## src/rtl/hazard_scoreboard.sv

```systemverilog
// Consumer-side hazard controller: tracks in-flight destinations/Tnew in EX, MEM, WB,
// resolves stall and forwarding source for the ID instruction, and owns the mult/div busy counter.
module hazard_scoreboard #(
  parameter int MULT_CYCLES = 5,
  parameter int DIV_CYCLES  = 10
) (
  input  logic       clk,
  input  logic       reset,
  input  logic       flush,
  input  logic [6:0] id_rs_ura,
  input  logic [6:0] id_rt_ura,
  input  logic       id_rs_used,
  input  logic       id_rt_used,
  input  logic [1:0] id_rs_tuse,
  input  logic [1:0] id_rt_tuse,
  input  logic [6:0] id_rd_ura,
  input  logic [1:0] id_tnew,
  input  logic       id_md_start,
  input  logic       id_md_div,
  input  logic       id_md_access,
  output logic       stall,
  output logic [1:0] fwd_rs_sel,
  output logic [1:0] fwd_rt_sel,
  output logic [6:0] ex_rd_ura,
  output logic [6:0] mem_rd_ura,
  output logic [6:0] wb_rd_ura,
  output logic [1:0] ex_tnew,
  output logic [1:0] mem_tnew,
  output logic       md_busy
);

  logic [1:0] wb_tnew;
  logic [3:0] md_count;
  logic [2:0] rs_res;
  logic [2:0] rt_res;
  logic       md_stall;

  function automatic logic [1:0] sat_dec(input logic [1:0] x);
    return (x == 2'd0) ? 2'd0 : x - 2'd1;
  endfunction

  // Returns {stall, sel}; the youngest matching stage wins, older matches are ignored.
  function automatic logic [2:0] src_check(
    input logic       used,
    input logic [6:0] ura,
    input logic [1:0] tuse,
    input logic [6:0] e_ura,
    input logic [1:0] e_tnew,
    input logic [6:0] m_ura,
    input logic [1:0] m_tnew,
    input logic [6:0] w_ura,
    input logic [1:0] w_tnew
  );
    logic [2:0] res;
    res = 3'b000;
    if (used && ura != 7'h00 && ura != 7'h2F) begin
      if (e_ura == ura)      res = {e_tnew > tuse, 2'b01};
      else if (m_ura == ura) res = {m_tnew > tuse, 2'b10};
      else if (w_ura == ura) res = {w_tnew > tuse, 2'b11};
    end
    return res;
  endfunction

  always_comb begin
    rs_res = src_check(id_rs_used, id_rs_ura, id_rs_tuse, ex_rd_ura, ex_tnew,
                       mem_rd_ura, mem_tnew, wb_rd_ura, wb_tnew);
    rt_res = src_check(id_rt_used, id_rt_ura, id_rt_tuse, ex_rd_ura, ex_tnew,
                       mem_rd_ura, mem_tnew, wb_rd_ura, wb_tnew);
    md_stall   = (id_md_access | id_md_start) & md_busy;
    stall      = !reset & (rs_res[2] | rt_res[2] | md_stall);
    fwd_rs_sel = reset ? 2'b00 : rs_res[1:0];
    fwd_rt_sel = reset ? 2'b00 : rt_res[1:0];
  end

  assign md_busy = (md_count != 4'd0);

  // EX/MEM/WB always advance; only the entry into EX and EX->MEM can be squashed.
  always_ff @(posedge clk) begin
    if (reset) begin
      ex_rd_ura  <= '0;
      ex_tnew    <= '0;
      mem_rd_ura <= '0;
      mem_tnew   <= '0;
      wb_rd_ura  <= '0;
      wb_tnew    <= '0;
      md_count   <= '0;
    end else begin
      if (flush || stall) begin
        ex_rd_ura <= '0;
        ex_tnew   <= '0;
      end else begin
        ex_rd_ura <= id_rd_ura;
        ex_tnew   <= id_tnew;
      end
      if (flush) begin
        mem_rd_ura <= '0;
        mem_tnew   <= '0;
      end else begin
        mem_rd_ura <= ex_rd_ura;
        mem_tnew   <= sat_dec(ex_tnew);
      end
      wb_rd_ura <= mem_rd_ura;
      wb_tnew   <= sat_dec(mem_tnew);
      // A started mult/div runs to completion even across a flush.
      if (id_md_start && !stall && !flush)
        md_count <= id_md_div ? 4'(DIV_CYCLES) : 4'(MULT_CYCLES);
      else if (md_count != 4'd0)
        md_count <= md_count - 4'd1;
    end
  end

endmodule

```

## config.mk

```make
export PLATFORM = asap7
export DESIGN_NAME = hazard_scoreboard
export DESIGN_NICKNAME = d
export VERILOG_FILES = /design/src/rtl/hazard_scoreboard.sv
export SDC_FILE = /design/constraint.sdc
export NUM_CORES = 1
export LEC_CHECK = 0
export BUFFER_PORTS_ARGS = -buffer_cell BUFx4_ASAP7_75t_R
export CAP_MARGIN = 20
export CELL_PAD_IN_SITES_DETAIL_PLACEMENT = 0
export CELL_PAD_IN_SITES_GLOBAL_PLACEMENT = 2
export CORE_MARGIN = 1
export CORE_UTILIZATION = 35
export CORNER = WC
export DETAILED_ROUTE_END_ITERATION = 16
export HOLD_SLACK_MARGIN = 3.0
export PLACE_DENSITY_LB_ADDON = 0.05
export SYNTH_ARGS = -nofsm -noshare
export SYNTH_HDL_FRONTEND = slang
export SYNTH_SLANG_ARGS = --single-unit
```

## constraint.sdc

```tcl
# times in ps, capacitances in fF
create_clock -name clk -period 880 [get_ports clk]
set_clock_uncertainty 10 [all_clocks]
set_input_delay 88 -clock clk [delete_from_list [all_inputs] [get_ports clk]]
set_output_delay 88 -clock clk [all_outputs]
set_load 5 [all_outputs]
```

# ---- After elaboration in Yosys (flattened, before gate mapping)
# Cells that the tools add are included.
dict set report totals {
  ff_bits 31
  latch_bits 0
  mem_bits_rw 0
  romBits 0
  inputBits 35
  output_inout_bits 31
  word_cells 62
  memories 0
}
dict set report op_classes {
  n_addsub 3
  mul 0
  div_mod_pow 0
  magnitude_cmp 6
  n_eq_ne 8
  shifts 0
  mux 13
  bitwise 5
  n_reduce_logical 20
}
# cell n
set ops {}
lappend ops {{$eq A7 B7 Y1} 6}
lappend ops {{$mux W3} 8}
lappend ops {{$ne A7 B6 Y1 const B} 2}
lappend ops {{$reduce_bool A7 Y1} 2}
lappend ops {{$gt A2 B2 Y1} 6}
lappend ops {{$mux W4} 3}
lappend ops {{$logic_and A1 B1 Y1} 6}
lappend ops {{$reduce_or A2 Y1} 3}
lappend ops {{$logic_not A2 Y1} 2}
lappend ops {{$mux W2} 2}
lappend ops {{$reduce_bool A4 Y1} 1}
lappend ops {{$sub A2 B1 Y2 const B} 2}
lappend ops {{$sub A4 B1 Y4 const B} 1}
lappend ops {{$logic_not A1 Y1} 3}
lappend ops {{$or A1 B1 Y1} 3}
lappend ops {{$reduce_or A3 Y1} 1}
lappend ops {{$and A1 B1 Y1} 2}
lappend ops {{$reduce_bool A2 Y1} 1}
lappend ops {{$logic_or A1 B1 Y1} 1}

# ---- Longest topological paths before layout
# Gate-level depths: netlist (run 1).
dict set report depth {
  ltp_word 12
  depth_mapped 8
  ltp_nobuf 7
}

# ---- Worst setup path after synthesis (run 1)
# Ideal clock, no wire load.
dict set report synth_path {
  path_kind {register to output}
  from {register wb_rd_ura[3]}
  to {output port stall}
  arrival_time_ps 478.1
  required_ps 782.0
  setup_slack_ps 303.9
  path_stages_with_launch 9
  path_buffers 1
  cell_sequence {DFFHQNx1 > XNOR2x2 > OR4x1 > OR4x1 > OR3x1 > AND3x2 > OA21x2 > BUFx2 > NOR2x1}
}
dict set report synth_via {
  elab_chain_cells 8
  word_cells_on_any_way 13
  cone_classes {eq/ne (2); mux (8); bitwise (3)}
}
# item line
set synth_rtl {}
lappend synth_rtl {{start, declared} 26} ;# output logic [6:0] wb_rd_ura,
lappend synth_rtl {{start signal, assigned} 102} ;# wb_rd_ura <= mem_rd_ura;
lappend synth_rtl {{$eq A7 B7 Y1} 59} ;# else if (w_ura == ura) res = {w_tnew > tuse, 2'b11};
lappend synth_rtl {{$mux W3} 59}
lappend synth_rtl {{$mux W3} 58} ;# else if (m_ura == ura) res = {m_tnew > tuse, 2'b10};
lappend synth_rtl {{$mux W3} 57} ;# if (e_ura == ura) res = {e_tnew > tuse, 2'b01};
lappend synth_rtl {{$mux W3} 56} ;# if (used && ura != 7'h00 && ura != 7'h2F) begin
lappend synth_rtl {{$or A1 B1 Y1 (*) (2 in a row)} 70} ;# stall = !reset & (rs_res[2] | rt_res[2] | md_stall);
lappend synth_rtl {{$and A1 B1 Y1 (*)} 70}
lappend synth_rtl {{end, declared} 21} ;# output logic stall,
# Mark *: on every way between the ends. The rest lies on a longest branch, timed or not.

# ---- Final worst setup path (run 1)
# Same ends and word-level chain as after synthesis.

==> summary.txt, run 1 <==
Clock network
  – CTS clk-pin slew, worst paths: approximately 48 ps
  – CTS tree: done
  – CTS Sinks: 31
  – Root buffer cell: BUFx2
  – Total CTS buffers: 5
  – Clock latency at the later pin of the worst-skew pair: 75 ps
  – Buffers from clock root to sink, at most: 2
  – # H-tree levels: 2
  – CTS Hold Bufs: 0
  – Post_cts resized: 0
  – # Post-CTS Setup Buffers: 0

Logic synthesis
  – Yosys warning count: 1
  – Ys async rst share: 0%
  – Synth Area per Inst: between 0.1 and 0.15 µm²
  – Post-synth cell types: 30
  – Cells after Synth: roughly 230
  – Predominant post-synthesis flop cell: DFFHQNx1
  – Yosys reg bits: 31
  – Post-synthesis sequential area ratio: between 30% and 40%
  – Syn_nets: 263
  – Synthesized cell area: 29.0 µm²

Cells and area
  – Design area: 37.6 µm²
  – Fraction of layout cells with a size suffix above 1: 48.6%
  – Finished Core Util: 46.5%
  – Layout area overhead: 29.6%
  – Nets@finish: roughly 330
  – Antenna Cells: 0

STA
  – Final WS setup: 196 ps
  – Fmax: between 1 and 1.5 GHz
  – Slew @ Worst Pin: 164 ps
  – Final slew viol count: 0
  – Setup TNS: 0 ps
  – Slew HR: 48.7%
  – Final period utilization: 77.7%
  – Final setup viols: 0
  – RSZ-0062 raised after global routing: false
  – Fin crit period: around 680 ps
  – Final hold violations: 0

Power
  – Final Power: 103 µW
  – IR drop worst, VDD: 0.000749 V
  – Combinational power share: 39.3%
  – Sw frac: 31.6%
  – Switching pwr: 32.7 µW
  – PD cells: ~2700 mW/mm²
  – Clk pwr share: 20.8%
  – Int Pwr: between 70 and 80 µW
  – Pleak: 0.507 µW
  – Sequential power share: 39.9%

Run
  – MaxCap Viol Count: 0

Route
  – M2 WL: 284 µm
  – DR WL M3: 258 µm
  – WL/cell: 1.74 µm
  – Antenna viol nets, final: 0
  – DRT Pass-1 Iters: 2
  – Initial drt markers: 38
  – DR DRC count: 0
  – Drt total wl: 624 µm
  – Routed wire length on M4: about 47 µm
  – DR vias/cell: 5.82
  – Highest metal used: M5
  – Via count: around 2100

Floorplanning
  – Cell row count: 33
  – IO Pins: 66
  – Die area: approximately 120 µm²
  – Core region area: between 80 and 90 µm²
  – Die width: between 10 and 15 µm
  – Initial Util: 35.9%
  – Die H: around 11 µm

Worst hold path
  – WHS Path Cells: 2
  – HP Class: input pin to flip-flop
  – Hold path startpoint: id_rd_ura[2]
  – Hold worst-path end: ex_rd_ura[2]

Setup path
  – CP top delay family: simple AND/OR/NAND/NOR gates
  – WS Path Type: flip-flop to primary output
  – Crit end category: primary output
  – R2R Setup Slk: 373 ps
  – Worst Reg-to-Reg Cells: 7
  – Crit Path Max Fanout: 10
  – Critical path cell sequence: XNOR2x2 -> OR4x1 -> OR4x1 -> OR3x1 -> AND3x2 -> OA21x2 -> NOR2x1 -> BUFx4
  – Most used cell, CP: OR4x1
  – Bufs and invs on worst path: 1
  – Nature of the critical path startpoint: flip-flop
  – R2r startpoint: wb_rd_ura[3]
  – R2R Path End: md_count[1]
  – Slowest cell on the critical path: DFFHQNx1
  – Critical path's largest stage delay: 110 ps
  – CP required: 782 ps
  – Arrival @ worst endpoint: 586 ps

Placement
  – Routability Congestion: around 0.55
  – Placement Setup Slack: 269 ps
  – HPWL Detailed: around 530 µm
  – Placed inst area: 36.8 µm²
  – Port bufs: 65

GRT
  – Total global routing overflow: 0
  – Largest net degree at the start of global routing: 20
  – Vias in the first global route: 2022
  – Total global-route track usage: 6.46%
  – First-pass GRT wire length: 990 µm

Status
  – Status: completed
==> sequential cells by signal, indices dropped and copies added, names as in the netlist <==
| name | count |
|---|---|
| ex_tnew | 2 |
| mem_tnew | 2 |
| mem_rd_ura | 7 |
| wb_rd_ura | 7 |
| wb_tnew | 2 |
| ex_rd_ura | 7 |
| md_count | 4 |
==> per-layer routing <==
| layer | track usage (%) | up-vias |
|---|---|---|
| M7 | 0 | - |
| M3 | 10.9 | 97 |
| M4 | 2.46 | 38 |
| M5 | 2.59 | 0 |
| M1 | - | 860 |
| M6 | 0 | 0 |
| M2 | 15.9 | 1088 |
==> logic make-up after synthesis <==
| kind of cell | count (synthesis) | synth area share, % |
|---|---|---|
| flip-flops | 31 | 31.2 |
| AO/OA/AOI/OAI | 28 | 10.9 |
| AND/OR/NAND/NOR | 80 | 25.8 |
| buffers and inverters | 46 | 8.14 |
| XOR/XNOR | 43 | 24.0 |
==> worst max-delay path by stage <==
| stage | from | end | slack, ps | cells after the start |
|---|---|---|---|---|
| final | wb_rd_ura[3] | stall | 196 | 8 |
| after global routing | wb_rd_ura[3] | stall | 175 | 8 |
| after CTS | wb_rd_ura[3] | stall | 189 | 8 |
| after detailed placement | id_rs_ura[3] | stall | 269 | 9 |
| after global placement | id_rs_ura[3] | stall | 269 | 9 |
| after floorplan | wb_rd_ura[3] | stall | 304 | 8 |
==> synth_stat cells (all sizes together) (5+ instances only) <==
cell type	n	area (µm²)
INV	37	1.62
DFFHQN	31	9.04
XOR2	24	3.85
XNOR2	19	3.11
NOR2	18	1.57
AND3	14	1.24
OR3	12	1.05
AND2	10	0.875
BUF	9	0.744
AO21	8	0.700
OA21	8	0.816
AND4	7	0.744
OR4	6	0.612
NAND2	5	0.437
==> power by group through the flow <==
stage / Combinational [µW] / Sequential, µW / Clock, µW
2_1_floorplan: 31.5 / 42.0 / 0
3_3_place_gp: 40.8 / 42.7 / 0
3_5_place_dp: 40.8 / 42.7 / 0
4_1_cts: 40.9 / 41.3 / 21.8
5_1_grt: 42.6 / 41.5 / 22.9
6_report: 40.6 / 41.2 / 21.5
==> layout by cell type (no fill, tap or decap), types with 2 or more instances in the layout <==
master	n
AND4x2	2
OA211x2	3
INVx1	37
BUFx4	65
NOR2x1	18
BUFx2	5
XNOR2x2	15
AO32x1	3
DFFHQNx1	31
AND2x2	10
OR3x1	12
XOR2x2	24
AND5x1	2
OA21x2	8
AND4x1	5
AO21x1	8
XNOR2x1	4
OR2x2	3
NOR3x1	2
OAI21x1	2
AND3x1	13
OR4x1	6
NAND2x1	5
==> metrics by stage <==
step                      hold WS [ps]  std cells
after detailed placement          93.6        350
after CTS                         28.3        358
after global placement            93.2        350
after global routing              22.0        358
after floorplan                   80.9        228
final                             30.7        358
==> area by class of cell <==
class | count | area [µm²]
fill | 442 | 43.3
timing repair buffer | 65 | 6.63
tap | 66 | 1.92
inverter | 37 | 1.62
clock inverter | 1 | 0.0729
sequential | 31 | 9.04
clock buffer | 7 | 0.685
multi-input combinational | 151 | 17.6
No activity file was read; power rests on OpenSTA's default activity.
==> run 2: changes to the inputs <==
--- a/config.mk
+++ b/config.mk
@@ -5,6 +5,7 @@
 export SDC_FILE = /design/constraint.sdc
 export NUM_CORES = 1
 export LEC_CHECK = 0
+export ABC_AREA = 1
 export BUFFER_PORTS_ARGS = -buffer_cell BUFx4_ASAP7_75t_R
 export CAP_MARGIN = 20
 export CELL_PAD_IN_SITES_DETAIL_PLACEMENT = 0
==> constraint.sdc (replaced) <==
# times in ps, capacitances in fF
create_clock -name clk -period 670 [get_ports clk]
set_clock_uncertainty 10 [all_clocks]
set_input_delay 67 -clock clk [delete_from_list [all_inputs] [get_ports clk]]
set_output_delay 67 -clock clk [all_outputs]
set_load 5 [all_outputs]
==> run 2 against run 1 <==
Net effect:
- synthesized cell count up 29%
- register-to-register slack worse by 200 ps
- power up 60%
- global-route usage down 0.25 points
- highest routed layer unchanged
- clock power up 84%
- sequential power up 34%
- wire length up 20%
- die area up 23%
==> summary.txt, run 2 <==
Route
  – Drt total wl: 746 µm (was 624 µm)
  – DR DRC count: 0 (unchanged)
  – Routed wire length on M4: 38 µm (was 47 µm)
  – WL/cell: 1.71 µm (was 1.74 µm)
  – M2 WL: 335 µm (was 284 µm)
  – DR vias/cell: 5.45 (was 5.82)
  – Highest metal used: M5 (unchanged)
  – DR WL M3: 339 µm (was 258 µm)
  – DRT Pass-1 Iters: 2 (unchanged)
  – Antenna viol nets, final: 0 (unchanged)
  – Via count: 2369 (was 2083)
  – Initial drt markers: 15 (was 38)

Setup path
  – Crit end category: primary output (unchanged)
  – Arrival @ worst endpoint: 486 ps (was 586 ps)
  – CP required: 593 ps (was 782 ps)
  – R2r startpoint: mem_rd_ura[4] (was wb_rd_ura[3])
  – WS Path Type: flip-flop to primary output (unchanged)
  – CP Launch Point: mem_rd_ura[1] (was wb_rd_ura[3])
  – Crit Path Max Fanout: 5 (was 10)
  – Nature of the critical path startpoint: flip-flop (unchanged)

STA
  – Final period utilization: 84.0%
  – Final hold violations: 0 (unchanged)
  – Fmax: between 1.5 and 2 GHz
  – RSZ-0062 raised after global routing: false (unchanged)
  – Slew @ Worst Pin: 184 ps (was 164 ps)
  – Final slew viol count: 0 (unchanged)
  – Fin crit period: about 560 ps
  – Final setup viols: 0 (unchanged)
  – Setup TNS: 0 ps (unchanged)
  – Slew HR: 42.5% (was 48.7%)

Floorplanning
  – Cell row count: 37 (was 33)
  – Die area: 152 µm² (was 123 µm²)
  – Die width: 12.3 µm (was 11.1 µm)
  – IO Pins: 66 (unchanged)
  – Initial Util: 36.3% (was 35.9%)
  – Core region area: 102 µm² (was 80.8 µm²)
  – Die H: 12.3 µm (was 11.1 µm)

Cells and area
  – Fraction of layout cells with a size suffix above 1: 45.2% (was 48.6%)
  – Nets@finish: 395 (was 326)
  – Layout area overhead: 23.9% (was 29.6%)
  – Commonest non-fill, non-tap cells in the layout: BUFx4 (65), NOR2x1 (45), INVx1 (44), DFFHQNx1 (31), XOR2x2 (28) (was BUFx4 (65), INVx1 (37), DFFHQNx1 (31), XOR2x2 (24), NOR2x1 (18))
  – Largest regs: ex_rd_ura x7, mem_rd_ura x7, wb_rd_ura x7 (unchanged)
  – Fillers: 581 (was 442)
  – Antenna Cells: 0 (unchanged)
  – Commonest non-fill, non-tap cell in the layout: BUFx4 (unchanged)

Clock network
  – Clock latency at the later pin of the worst-skew pair: 78 ps (was 75 ps)
  – Buffers from clock root to sink, at most: 2 (unchanged)
  – Total CTS buffers: 5 (unchanged)
  – CTS clk-pin slew, worst paths: 51 ps (was 48 ps)
  – # Post-CTS Setup Buffers: 0 (unchanged)
  – Root buffer cell: BUFx2 (unchanged)
  – CTS Sinks: 31 (unchanged)
  – CTS tree: done (unchanged)
  – # H-tree levels: 2 (unchanged)
  – Post_cts resized: 0 (unchanged)

Logic synthesis
  – Area fraction of the dominant cell type after synthesis: 24.3% (was 31.2%)
  – Commonest cells post-synth: NOR2x1 (45), INVx1 (44), DFFHQNx1 (31) (was INVx1 (37), DFFHQNx1 (31), XOR2x2 (24))
  – Cells after Synth: 293 (was 228)
  – Post-synthesis sequential area ratio: 24.3% (was 31.2%)
  – Yosys reg bits: 31 (unchanged)
  – Post-synth cell types: 27 (was 30)
  – Most common cell in the netlist: NOR2x1 (was INVx1)
  – Synth area leader: DFFHQNx1 (unchanged)
  – Synth Area per Inst: 0.127 µm² (about the same)
  – Yosys warning count: 1 (unchanged)
  – Predominant post-synthesis flop cell: DFFHQNx1 (unchanged)
  – Synthesized cell area: 37.2 µm² (was 29.0 µm²)
  – Ys async rst share: 0% (unchanged)
  – Syn_nets: 328 (was 263)
  – Top cells by area, synth: DFFHQNx1 (24%), XOR2x2 (12%), NOR2x1 (11%), XNOR2x2 (9.1%), NAND2x1 (6.1%) (was DFFHQNx1 (31%), XOR2x2 (13%), XNOR2x2 (8.3%), INVx1 (5.6%), NOR2x1 (5.4%))

Run
  – MaxCap Viol Count: 0 (unchanged)

Power
  – Sequential power share: 33.3% (was 39.9%)
  – Combinational power share: 42.7% (was 39.3%)
  – Sw frac: 34.6% (was 31.6%)
  – IR drop worst, VDD: 0.00101 V (was 0.000749 V)
  – Switching pwr: 57.1 µW (was 32.7 µW)
  – Pleak: 0.587 µW (was 0.507 µW)
  – Final Power: 165 µW (was 103 µW)
  – PD cells: 3580 mW/mm² (was 2750 mW/mm²)
  – Int Pwr: 107 µW (was 70.1 µW)
  – Clk pwr share: 23.9% (was 20.8%)

Placement
  – Port bufs: 65 (unchanged)
  – HPWL Detailed: 659 µm (was 535 µm)
  – Routability Congestion: 0.528 (was 0.547)

GRT
  – Total global routing overflow: 0 (unchanged)
  – Vias in the first global route: 2353 (was 2022)
  – Total global-route track usage: 6.21% (was 6.46%)
  – First-pass GRT wire length: 1160 µm (was 990 µm)
  – Largest net degree at the start of global routing: 19 (was 20)

Worst hold path
  – HP Class: input pin to flip-flop (unchanged)
  – Hold path startpoint: id_tnew[0] (was id_rd_ura[2])

Status
  – Status: completed (unchanged)
## run 2: cell count changes in the layout (fill, tap and decap cells not counted), sizes merged, moves of 6 or more
cell	before	now
XNOR2	19	25
OR4	6	0
NOR2	18	48
INV	38	47
AND4	7	0
NAND2	5	29
OR3	12	0
XOR2	24	31
MAJ	0	6
AOI21	1	7
AO21	8	0
OAI21	2	10
NAND3	0	8
BUF	72	81
## run 2: repair_timing
action	4_1_cts	5_1_grt
endpoints found under the setup margin	0	0
hold endpoints to repair	0	8
hold buffers	0	8
## run 2: worst paths after layout
path	slack (ps)	depth (start not counted)	endpoint
min	10	2	ex_tnew[0]
min reg2reg	90	1	wb_rd_ura[6]
max reg2reg	176	12	md_count[3]
max	107	9	stall
## run 2: cells by family after synthesis
| group | share of synthesized area [%] |
|---|---|
| xor gates and xnor gates | 24.4 |
| DFF | 24.3 |
| and+or+nand+nor | 32.4 |
| buffers and inverters | 9.95 |
| AOI/OAI and AO/OA | 6.78 |
| adders and majority gates | 2.12 |
## run 2: area by class of cell
class / count / area (µm²) / share of cell area (%)
inverters: 47 / 2.13 / 4.62
multi-input cells: 202 / 24.5 / 53.1
flip-flops and latches: 31 / 9.04 / 19.6
repair buffers: 73 / 7.22 / 15.7
well taps: 74 / 2.16 / 4.68
clock buffers: 8 / 1.08 / 2.34
## run 2: critical path: stages (launching register included)
cell      delay (ps)
DFFHQNx1         121
XNOR2x2           71
NOR2x1            19
NAND2x1           22
NOR2x2            27
AOI21x1           20
NAND2x1           24
AOI21x1           17
AOI21x1           29
BUFx4             54
## run 2: metal layers
layer,vias up,GRT usage [%]
M5,0,2.17
M2,1234,14.6
M3,93,11.4
M6,0,0
M4,41,2.15
M7,-,0
M1,1001,-
## run 2: per-stage QoR
stage	setup slack, ps	util, %	cells	instance area, µm²	hold slack [ps]
2_1_floorplan	214	-	293	37.2	60.9
3_3_place_gp	182	43.3	419	44.4	96.5
3_5_place_dp	176	43.3	419	44.4	96.4
4_1_cts	98.7	44.4	427	45.5	5.35
5_1_grt	79.3	45.0	435	46.1	3.73
6_report	107	45.0	435	46.1	10.1
## run 2: power by group through the flow
stage	clock, µW	combinational, µW	sequential (µW)
finish	39.5	70.6	55.1
global route	41.6	74.1	55.5
CTS	40.1	71.0	55.1
detailed placement	0	70.9	57.1
global placement	0	70.9	57.1
floorplan	0	56.4	56.3
==> run 3: changes to the inputs <==
--- a/config.mk
+++ b/config.mk
@@ -11,7 +11,7 @@
 export CELL_PAD_IN_SITES_DETAIL_PLACEMENT = 0
 export CELL_PAD_IN_SITES_GLOBAL_PLACEMENT = 2
 export CORE_MARGIN = 1
-export CORE_UTILIZATION = 35
+export CORE_UTILIZATION = 32
 export CORNER = WC
 export DETAILED_ROUTE_END_ITERATION = 16
 export HOLD_SLACK_MARGIN = 3.0
==> constraint.sdc (replaced) <==
# times in ps, capacitances in fF
create_clock -name clk -period 460 [get_ports clk]
set_clock_uncertainty 10 [all_clocks]
set_input_delay 46 -clock clk [delete_from_list [all_inputs] [get_ports clk]]
set_output_delay 46 -clock clk [all_outputs]
set_load 5 [all_outputs]
==> run 3 against run 2 <==
Net effect:
- the flow now finishes with violations (setup timing)
- wire length increased by 4.2%
- sequential power increased by 44%
- register-to-register slack got worse by 220 ps
- utilization decreased by 0.99 points
- global-route usage decreased by 0.15 points
==> summary.txt, run 3 (same netlist as run 2, synthesis figures left out) <==
GRT
  – GR Layer Usage M3: 11.1% (was 11.4%)
  – First-pass GRT wire length: 1240 µm (was 1160 µm)
  – M2 Use GR: 14.5% (was 14.6%)
  – Total global routing overflow: 0 (unchanged)
  – Largest net degree at the start of global routing: 19 (unchanged)
  – Total global-route track usage: 6.06% (was 6.21%)
  – GR peak layer: M2 (unchanged)
  – Vias in the first global route: 2541 (was 2353)
  – Grt M4 use: 2.21% (was 2.15%)

Clock network
  – Buffers from clock root to sink, at most: 2 (unchanged)
  – Clock latency at the later pin of the worst-skew pair: 78 ps (about the same)
  – CTS tree: done (unchanged)
  – Root buffer cell: BUFx4 (was BUFx2)
  – Total CTS buffers: 5 (unchanged)
  – # H-tree levels: 2 (unchanged)
  – CTS Sinks: 31 (unchanged)
  – CTS clk-pin slew, worst paths: 33 ps (was 51 ps)

Worst hold path
  – Hold path startpoint: id_rd_ura[5] (was id_tnew[0])
  – WHS Path Cells: 3 (was 2)
  – HP Class: input pin to flip-flop (unchanged)
  – Hold worst-path end: ex_rd_ura[5] (was ex_tnew[0])

STA
  – Final setup viols: 18 (was 0)
  – Setup TNS: -467 ps (was 0 ps)
  – Final period utilization: 113%
  – RSZ-0062 raised after global routing: true (was false)
  – Slew HR: 39.1% (was 42.5%)
  – Final hold violations: 0 (unchanged)
  – Fin crit period: 519 ps
  – Slew @ Worst Pin: 195 ps (was 184 ps)
  – Fmax: 1.93 GHz
  – Final slew viol count: 0 (unchanged)
  – Final WS setup: -59.4 ps (was 107 ps)

Floorplanning
  – Cell row count: 39 (was 37)
  – IO Pins: 66 (unchanged)
  – Core region area: 113 µm² (was 102 µm²)
  – Die width: 12.8 µm (was 12.3 µm)
  – Initial Util: 32.9% (was 36.3%)
  – Die area: 163 µm² (was 152 µm²)
  – Die H: 12.8 µm (was 12.3 µm)

Cells and area
  – Layout area overhead: 33.7% (was 23.9%)
  – Design area: 49.8 µm² (was 46.1 µm²)
  – Post-Layout Cell Count: 477 (was 435)
  – Fraction of layout cells with a size suffix above 1: 50.9% (was 45.2%)
  – Commonest non-fill, non-tap cells in the layout: BUFx4 (65), NOR2x1 (45), INVx1 (43), BUFx2 (35), DFFHQNx1 (31) (was BUFx4 (65), NOR2x1 (45), INVx1 (44), DFFHQNx1 (31), XOR2x2 (28))
  – Fillers: 652 (was 581)
  – Commonest non-fill, non-tap cell in the layout: BUFx4 (unchanged)
  – Nets@finish: 433 (was 395)
  – Antenna Cells: 0 (unchanged)
  – Largest regs: ex_rd_ura x7, mem_rd_ura x7, wb_rd_ura x7 (unchanged)

Placement
  – Routability Congestion: 0.526 (was 0.528)
  – Port bufs: 65 (unchanged)
  – Placed Cells: 444 (was 419)
  – Placed inst area: 46.1 µm² (was 44.4 µm²)
  – HPWL Detailed: 654 µm (was 659 µm)

Setup path
  – R2r startpoint: mem_rd_ura[3] (was mem_rd_ura[4])
  – WS Path Type: flip-flop to primary output (unchanged)
  – Nature of the critical path startpoint: flip-flop (unchanged)
  – Crit Path Max Fanout: 4 (was 5)
  – Crit end category: primary output (unchanged)
  – R2R Path End: md_count[3] (unchanged)
  – CP Launch Point: ex_rd_ura[4] (was mem_rd_ura[1])
  – R2R Setup Slk: -44 ps (was 176 ps)
  – Arrival @ worst endpoint: 463 ps (was 486 ps)
  – Worst Reg-to-Reg Cells: 13 (was 12)
  – CP required: 404 ps (was 593 ps)

Route
  – Via count: 2514 (was 2369)
  – Initial drt markers: 24 (was 15)
  – Antenna viol nets, final: 0 (unchanged)
  – DR DRC count: 0 (unchanged)
  – WL/cell: 1.63 µm (was 1.71 µm)
  – DRT Pass-1 Iters: 2 (unchanged)
  – DR vias/cell: 5.27 (was 5.45)
  – Drt total wl: 777 µm (was 746 µm)

Run
  – MaxCap Viol Count: 0 (unchanged)

Status
  – Violated checks: setup timing
  – Status: finished with violations (was completed)

Power
  – IR drop worst, VDD: 0.00241 V (was 0.00101 V)
  – PD cells: 5270 mW/mm² (was 3580 mW/mm²)
  – Pleak: 0.669 µW (was 0.587 µW)
==> run 3: area by class of cell <==
| cell class | instances | area (µm²) | area share, % |
|---|---|---|---|
| Clock buffer | 8 | 1.22 | 2.46 |
| Inverter | 47 | 2.19 | 4.39 |
| Multi-Input combinational cell | 202 | 24.6 | 49.4 |
| Sequential cell | 31 | 9.04 | 18.2 |
| Tap cell | 78 | 2.27 | 4.57 |
| Timing Repair Buffer | 110 | 10.4 | 20.8 |
| Timing Repair inverter | 1 | 0.0875 | 0.176 |
==> run 3: timing repair <==
item,CTS,global route
setup buffers,9,4
hold endpoints to repair,13,0
setup endpoints to repair,9,18
hold buffers,12,0
cloned,0,1
resized for setup,17,10
pin swaps,24,7
==> run 3: stage by stage <==
step                      total power (µW)  worst slack (ps)  util [%]  hold WS, ps
after floorplan                        164              3.83         -         39.9
after global placement                 193             -9.91      40.8         78.5
after detailed placement               192             -10.8      40.8         78.8
after CTS                              261             -67.2      43.6         14.0
after global routing                   273             -86.2      44.0         12.0
final                                  262             -59.4      44.0         15.7
==> run 3: layer usage <==
metal	up-vias	wire length (µm)
M4	41	45
M3	95	348
M2	1300	349
M1	1078	-
M6	0	0
M7	-	0
M5	0	33
==> run 3: power by group <==
group          leakage, µW  switching, µW  internal, µW  total (µW)
Combinational        0.566           60.0          58.5         119
Sequential          0.0801           6.06          73.0        79.2
Clock               0.0233           23.1          41.1        64.2
Total                0.669           89.2           173         262
==> run 3: how the worst max path moves through the flow <==
stage	endpoint	slack, ps	cells after the start
2_1_floorplan	md_count[3]	4	12
3_3_place_gp	md_count[3]	-10	12
3_5_place_dp	md_count[3]	-11	12
4_1_cts	stall	-67	10
5_1_grt	stall	-86	10
6_report	stall	-59	10
==> run 3: worst max-delay path: stages (launching register included) <==
cell and delay, ps:
DFFHQNx1 99, XNOR2x2 63, NOR2x1 25, NAND2x2 23, NOR2x2 24, BUFx3 32, AOI21x1 14, NAND2x1 23
AOI21x1 17, AOI21x1 26, BUFx6f 36
